[src/rtl/sipo_rx.sv]
// -----------------------------------------------------------------------------
// sipo_rx -- serial-in/parallel-out word receiver.
//
// Receive end of the shift-register serial link. While `frame` is high, one
// bit of `sdi` is sampled on every clock edge that has `sdi_en` set. Each
// group of WIDTH bits forms a word. Completed words are handed downstream
// through a one-entry valid/ready holding register. Back-to-back words can
// stream within a single frame.
//
// Parameters
//   WIDTH      word length in bits (>= 2)
//   MSB_FIRST  1: first bit received lands in dout[WIDTH-1]
//              0: first bit received lands in dout[0]
//
// Ports
//   clk         rising-edge clock
//   rst         asynchronous, active-low reset
//   sdi         serial data in
//   sdi_en      bit strobe (sampled only while frame=1)
//   frame       word-framing envelope
//   dout        last completed word; stable while dout_valid=1
//   dout_valid  holding register full
//   dout_ready  downstream accepts dout when dout_valid=1
//   busy        receiver is inside a frame (SHIFT state)
//   overrun     1-cycle pulse: word dropped because holding register was full
//   frame_err   1-cycle pulse: frame ended with a partial word
// -----------------------------------------------------------------------------
module sipo_rx #(
    parameter int WIDTH     = 8,
    parameter bit MSB_FIRST = 1'b1
) (
    input  logic             clk,
    input  logic             rst,
    input  logic             sdi,
    input  logic             sdi_en,
    input  logic             frame,
    output logic [WIDTH-1:0] dout,
    output logic             dout_valid,
    input  logic             dout_ready,
    output logic             busy,
    output logic             overrun,
    output logic             frame_err
);

    localparam int            CW       = $clog2(WIDTH);
    localparam logic [CW-1:0] CNT_LAST = CW'(WIDTH - 1);

    typedef enum logic {
        IDLE,
        SHIFT
    } state_t;

    state_t           state, state_nxt;
    logic [CW-1:0]    cnt, cnt_nxt;
    logic [WIDTH-1:0] sr, sr_nxt;
    logic [WIDTH-1:0] dout_nxt;
    logic             dout_valid_nxt;
    logic             overrun_nxt;
    logic             frame_err_nxt;

    logic [WIDTH-1:0] sr_shifted;
    logic             word_done;

    // Shift value including the bit presented on this edge.
    assign sr_shifted = MSB_FIRST ? {sr[WIDTH-2:0], sdi} : {sdi, sr[WIDTH-1:1]};

    assign busy = (state == SHIFT);

    // NOTE: every signal assigned here gets a default first, so no path
    // through the block leaves a value unassigned and no latch is inferred.
    always_comb begin
        state_nxt      = state;
        cnt_nxt        = cnt;
        sr_nxt         = sr;
        dout_nxt       = dout;
        dout_valid_nxt = dout_valid;
        overrun_nxt    = 1'b0;
        frame_err_nxt  = 1'b0;
        word_done      = 1'b0;

        unique case (state)
            IDLE: begin
                // WIDTH >= 2, so the first bit can never complete a word.
                if (frame && sdi_en) begin
                    sr_nxt    = sr_shifted;
                    cnt_nxt   = CW'(1);
                    state_nxt = SHIFT;
                end
            end

            SHIFT: begin
                // Falling frame takes priority over a strobe on the same edge.
                if (!frame) begin
                    frame_err_nxt = (cnt != '0);
                    cnt_nxt       = '0;
                    state_nxt     = IDLE;
                end else if (sdi_en) begin
                    sr_nxt = sr_shifted;
                    if (cnt == CNT_LAST) begin
                        cnt_nxt   = '0;
                        word_done = 1'b1;
                    end else begin
                        cnt_nxt = cnt + CW'(1);
                    end
                end
            end

            default: state_nxt = IDLE;
        endcase

        // Holding register: a pop on the same edge frees the slot for the
        // arriving word, so a simultaneous pop and load keeps dout_valid high.
        if (word_done) begin
            if (!dout_valid || dout_ready) begin
                dout_nxt       = sr_shifted;
                dout_valid_nxt = 1'b1;
            end else begin
                overrun_nxt = 1'b1;
            end
        end else if (dout_valid && dout_ready) begin
            dout_valid_nxt = 1'b0;
        end
    end

    // NOTE: sequential state uses non-blocking assignments so every register
    // samples its pre-edge inputs, independent of statement order.
    always_ff @(posedge clk or negedge rst) begin
        if (!rst) begin
            state      <= IDLE;
            cnt        <= '0;
            sr         <= '0;
            dout       <= '0;
            dout_valid <= 1'b0;
            overrun    <= 1'b0;
            frame_err  <= 1'b0;
        end else begin
            state      <= state_nxt;
            cnt        <= cnt_nxt;
            sr         <= sr_nxt;
            dout       <= dout_nxt;
            dout_valid <= dout_valid_nxt;
            overrun    <= overrun_nxt;
            frame_err  <= frame_err_nxt;
        end
    end

endmodule

[config.mk]
export PLATFORM = asap7
export DESIGN_NAME = sipo_rx
export DESIGN_NICKNAME = d
export VERILOG_FILES = /design/src/rtl/sipo_rx.sv
export SDC_FILE = /design/constraint.sdc
export NUM_CORES = 1
export LEC_CHECK = 0
export BUFFER_PORTS_ARGS = -buffer_cell BUFx2_ASAP7_75t_R
export CORE_MARGIN = 3
export CORE_UTILIZATION = 30
export CORNER = BC
export CTS_CLUSTER_SIZE = 20
export DETAILED_ROUTE_END_ITERATION = 8
export PLACE_DENSITY = 0.56
export SKIP_CTS_REPAIR_TIMING = 1
export SLEW_MARGIN = 20
export SYNTH_ARGS = -nofsm -noshare
export SYNTH_HDL_FRONTEND = slang
export SYNTH_SLANG_ARGS = --single-unit
[constraint.sdc]
# times in ps, capacitances in fF
create_clock -name clk -period 260 [get_ports clk]
set_clock_uncertainty 15 [all_clocks]
set_input_delay 26 -clock clk [delete_from_list [all_inputs] [get_ports clk]]
set_output_delay 26 -clock clk [all_outputs]
set_load 5 [all_outputs]
# Yosys cells after proc, flatten, opt, wreduce, memory -nomap -nowiden
# Index checks and enable logic that the tools add are counted.
[word_totals]
inputBits = 6
elab_cells = 48
output_inout_bits = 12
register_bits = 22
[op_classes]
addsub = 1
n_bitwise = 1
n_eq_ne = 6
n_reduce_logical = 10
n_mux = 23
[op_table]
columns = ["operator", "n"]
rows = [
  ["7-bit 2-to-1 mux", 3],
  ["7-bit one-hot mux with 2 select lines", 1],
  ["1-bit 2-to-1 mux", 13],
  ["3-bit 2-to-1 mux", 4],
  ["2-bit inequality test, second input constant", 3],
  ["3-bit one-hot mux with 2 select lines", 1],
  ["2-bit AND reduction", 3],
  ["3-bit by 1-bit adder with 3-bit output, second input constant", 1],
  ["3-bit == test, second input constant", 1],
  ["3-bit inequality test, second input constant", 1],
  ["3-bit AND reduction", 1],
  ["3-bit nonzero test", 1],
  ["1-bit logical AND", 2],
  ["2-bit by 1-bit inequality test with 1-bit output, second input constant", 1],
  ["1-bit one-hot mux with 2 select lines", 1],
  ["2-bit nonzero test", 1],
  ["1-bit zero test", 1],
  ["1-bit logical OR", 1],
  ["1-bit inverter", 1],
]

# Logic depth before layout (Yosys ltp)
[logic_depth]
word_depth = 7
depth_mapped = 7
depth_no_buf = 4

# Least setup slack after synthesis
# Ideal clock, no wire load.
[synth_timing]
kind = "register to register"
startpoint = "reg cnt[0]"
endpoint = "reg dout[4]"
setup_ps = 14.6
setup_slack_ps = 69.0
path_stages_with_launch = 7
synth_period_minus_slack_ps = 191.0
path_buffers = 2
required_ps = 230.4
arrival_time_ps = 161.4
path_cell_list = "DFFASRHQNx1 OR2x2 OR5x1 BUFx6f BUFx12f NAND2x1 OA21x2"
[synth_between]
elab_chain_cells = 6
[synth_rtl]
columns = ["item", "line", "rtl"]
rows = [
  ["start: declaration", "54", "logic [CW-1:0] cnt, cnt_nxt;"],
  ["start signal: assignment", "138", "cnt <= cnt_nxt;"],
  ["3-bit == test", "99", "if (cnt == CNT_LAST) begin"],
  ["1-bit 2-to-1 mux", "99", ""],
  ["1-bit 2-to-1 mux", "97", "end else if (sdi_en) begin"],
  ["1-bit 2-to-1 mux", "93", "if (!frame) begin"],
  ["1-bit 2-to-1 mux", "81", "unique case (state)"],
  ["2-bit AND reduction (no source line)", "-", ""],
  ["end signal: assignment", "140", "dout <= dout_nxt;"],
  ["end: declaration", "37", "output logic [WIDTH-1:0] dout,"],
]
# No other way between the ends.
# A chain may end at the register's enable or synchronous reset.

# Final worst setup path
[layout_timing]
startpoint = "reg cnt[0]"
endpoint = "reg dout[3]"
# Same word-level chain as after synthesis.

==> flow_results.org <==
** Routing
- Dividing the detail-routed wire length by the instance count gives 1.40 um.
- Vias per Instance :: 4.95
- Wire length reported by the detailed router :: 280 um
- The routed layout has 990 vias.
- Number of DRC violations after detailed-routing iteration 0 :: 20
- After detailed routing, the number of remaining DRC violations is 0.
- Antenna-violating nets left :: 0
- For this run, the detailed router's first-pass iteration total came to 2.

** Cells and area
- Final-stage net count :: 158
- Core utilization of the finished layout :: 39.8%
- The number of antenna diodes in the final layout is 0.
- Post-route insts no fill :: 200
- Cells with a size suffix above 1 make up 31.3% of the layout.
- P&R area growth vs syn :: 24.3%

** Floorplan
- In this run the vertical extent of the chip is 13.1 um.
- Die ar. :: 173 um2
- 18 I/O pins were placed.
- Core area :: 47.7 um2
- The floorplan has 25 rows.
- Once the floorplan was initialized, standard cells occupied 32.0% of the core.
- Die Wd :: 13.1 um

** STA
- Actual transition at the worst max-transition pin :: 101 ps
- Setup repair after global routing missed its margin :: no
- Min Tclk post-route :: 222 ps
- The final number of hold-violating endpoints came to 0.
- Based on the critical path, the design can be clocked at up to 4.50 GHz.
- In the final timing run, aggregate negative setup slack is 0 ps.
- Number of max-slew violations in the final report :: 0
- Period utilization :: 85.4%
- Normalized max-slew margin :: 68.3%
- Setup violations remaining at the end of the flow were counted as 0.

** Critical path
- By startpoint and endpoint, the worst setup path is classified as reg2reg.
- Data arrives at the worst endpoint at 229 ps.
- Along the worst path, the maximum fanout reaches 16.
- Depth of the most critical reg-to-reg path :: 4
- STA classifies the critical path startpoint as a register.
- At the worst endpoint, the required time is 267 ps.
- The worst setup path is captured at a register.

** Power
- In this run the static leakage power is 8.97 nW.
- Dividing total power by cell area gives a power density of 12,700 nW/um2.
- The worst-case IR drop observed on VDD is 2110 uV.

** Global routing
- Summed over all layers, the global routing overflow is 0.
- Entering global routing, the biggest net connects 23 pins.
- The first global-routing pass estimated 446 um of wire.
- Global routing used 1.97% of the available tracks across all layers.
- The number of global-route vias before repair came to 918.

** Synthesis
- For this run, the number of Yosys warnings is 1.
- Register bit total from synthesis :: 22
- The number of different library cells used by synthesis comes to 20.
- Summed over all instances, the cell type with the most area after synthesis is DFFASRHQNx1_ASAP7_75t_R.
- Synthesis produced a netlist whose cell count is 106.
- Average size of a mapped cell :: 0.144 um2
- The cell area that synthesis handed to floorplanning was 15.3 um2.
- Synth top area share :: 54.6%
- Sequential area share after synthesis :: 54.6%
- Synth area leaders :: DFFASRHQNx1_ASAP7_75t_R 55%, OA21x2_ASAP7_75t_R 11%, NAND2x1_ASAP7_75t_R 8.6%

** Run status
- The run finished with clean final reports.

** Min path
- Path type of the worst min-delay path :: in2reg
- Cell depth of the worst hold path :: 4

** CTS
- The tree built by TritonCTS fans out to 22 sinks.
- Number of buffers on the longest clock path :: 2
- Source-to-sink clock delay at the later pin of the worst-skew pair :: 35 ps
- Buffers inserted during clock tree synthesis total 3.
- TritonCTS built the clock tree.
- Clock root cell :: BUFx2_ASAP7_75t_R
- Clock-pin slew on the worst setup and hold paths :: 26 ps
- Count of H-tree levels built during CTS :: 1

** Placed design
- Last weighted congestion value of the routability-driven placer :: 0.491
- Detailed placement ended at an HPWL of 219 um.
- The number of placed instances, taps included, is 190.
- In this run the tool buffered the top-level ports with 17 buffer cells.

** Job
- Maxcap violations :: 0
## flip-flops by register name, summed over array words and instances, names as in the netlist
name / cells
busy: 1
overrun: 1
dout_valid: 1
dout: 8
frame_err: 1
sr: 7
cnt: 3
## cells by family after synthesis
| family | synth area share, % |
|---|---|
| buffers and inverters | 11.5 |
| DFF | 54.6 |
| AOI/OAI and AO/OA | 15.6 |
| other | 0.286 |
| and+or+nand+nor | 17.9 |
## report_power, final
group          switching (mW)  leakage, nW  internal (mW)
registers              0.0112         2.64          0.120
logic                  0.0307         6.20         0.0276
clock network          0.0364        0.130         0.0159
total                  0.0783         8.97          0.163
## final cells by class
class | count | area, um2
Sequential cell | 22 | 8.34
Tie cell | 22 | 0.962
Timing Repair Buffer | 24 | 1.75
Fill cell | 256 | 28.8
Clock buffer | 3 | 0.219
Tap cell | 50 | 1.46
Multi-Input combinational cell | 53 | 5.13
Inverter | 26 | 1.14
## final timing paths
kind,start,slack (ps),endpoint
max,cnt[0],38,dout[3]
min,dout_ready,1,overrun
max reg2reg,cnt[0],38,dout[3]
min reg2reg,dout_valid,30,dout_valid
max in group asynchronous,rst,208,dout[5]
min in group asynchronous,rst,6,sr[3]
## critical path: stages, from the launching register on
cell                     delay [ps]
DFFASRHQNx1_ASAP7_75t_R          58
OR2x2_ASAP7_75t_R                24
OR5x1_ASAP7_75t_R                69
NAND2x1_ASAP7_75t_R              19
OA21x2_ASAP7_75t_R               18
## routing by layer
metal	vias up	track usage (%)	wire length [um]
M6	0	0	0
M4	13	0.742	20
M3	35	3.72	133
M7	-	0	0
M1	394	-	-
M2	546	3.87	109
M5	2	1.30	16
## Yosys cell counts
cell and instances:
AO21x1_ASAP7_75t_R 4, OA21x2_ASAP7_75t_R 16, TIEHIx1_ASAP7_75t_R 1, NAND2x1_ASAP7_75t_R 15, BUFx12f_ASAP7_75t_R 1, OR3x1_ASAP7_75t_R 2
AND2x2_ASAP7_75t_R 2, OR2x2_ASAP7_75t_R 1, DFFASRHQNx1_ASAP7_75t_R 22, OR5x1_ASAP7_75t_R 1, BUFx2_ASAP7_75t_R 1, OR4x1_ASAP7_75t_R 1
NAND2x2_ASAP7_75t_R 1, AND3x1_ASAP7_75t_R 5, AND4x1_ASAP7_75t_R 1, OAI21x1_ASAP7_75t_R 1, BUFx6f_ASAP7_75t_R 2, NOR2x1_ASAP7_75t_R 1
AO221x1_ASAP7_75t_R 2, INVx1_ASAP7_75t_R 26
## cell usage in the layout (no fill, tap or decap), drive strengths merged
master,count
NOR2,1
TIEHI,22
BUF,27
AND4,1
AND2,2
AO21,4
OAI21,1
AND3,5
OR5,1
OR2,1
NAND2,16
OA21,16
INV,26
AO221,2
DFFASRHQN,22
OR3,2
OR4,1
## through the flow
stage | setup slack (ps) | area [um2] | hold slack, ps | power, mW
final | 37.9 | 19.0 | 1.31 | 0.242
after global routing | 31.4 | 19.0 | 1.04 | 0.251
after CTS | 39.4 | 18.5 | -19.6 | 0.242
after detailed placement | 44.7 | 18.3 | 21.5 | 0.191
after global placement | 46.5 | 18.3 | 21.3 | 0.190
after floorplan | 69.0 | 16.2 | -5.90 | 0.179
(Power assumes the default switching activity.)
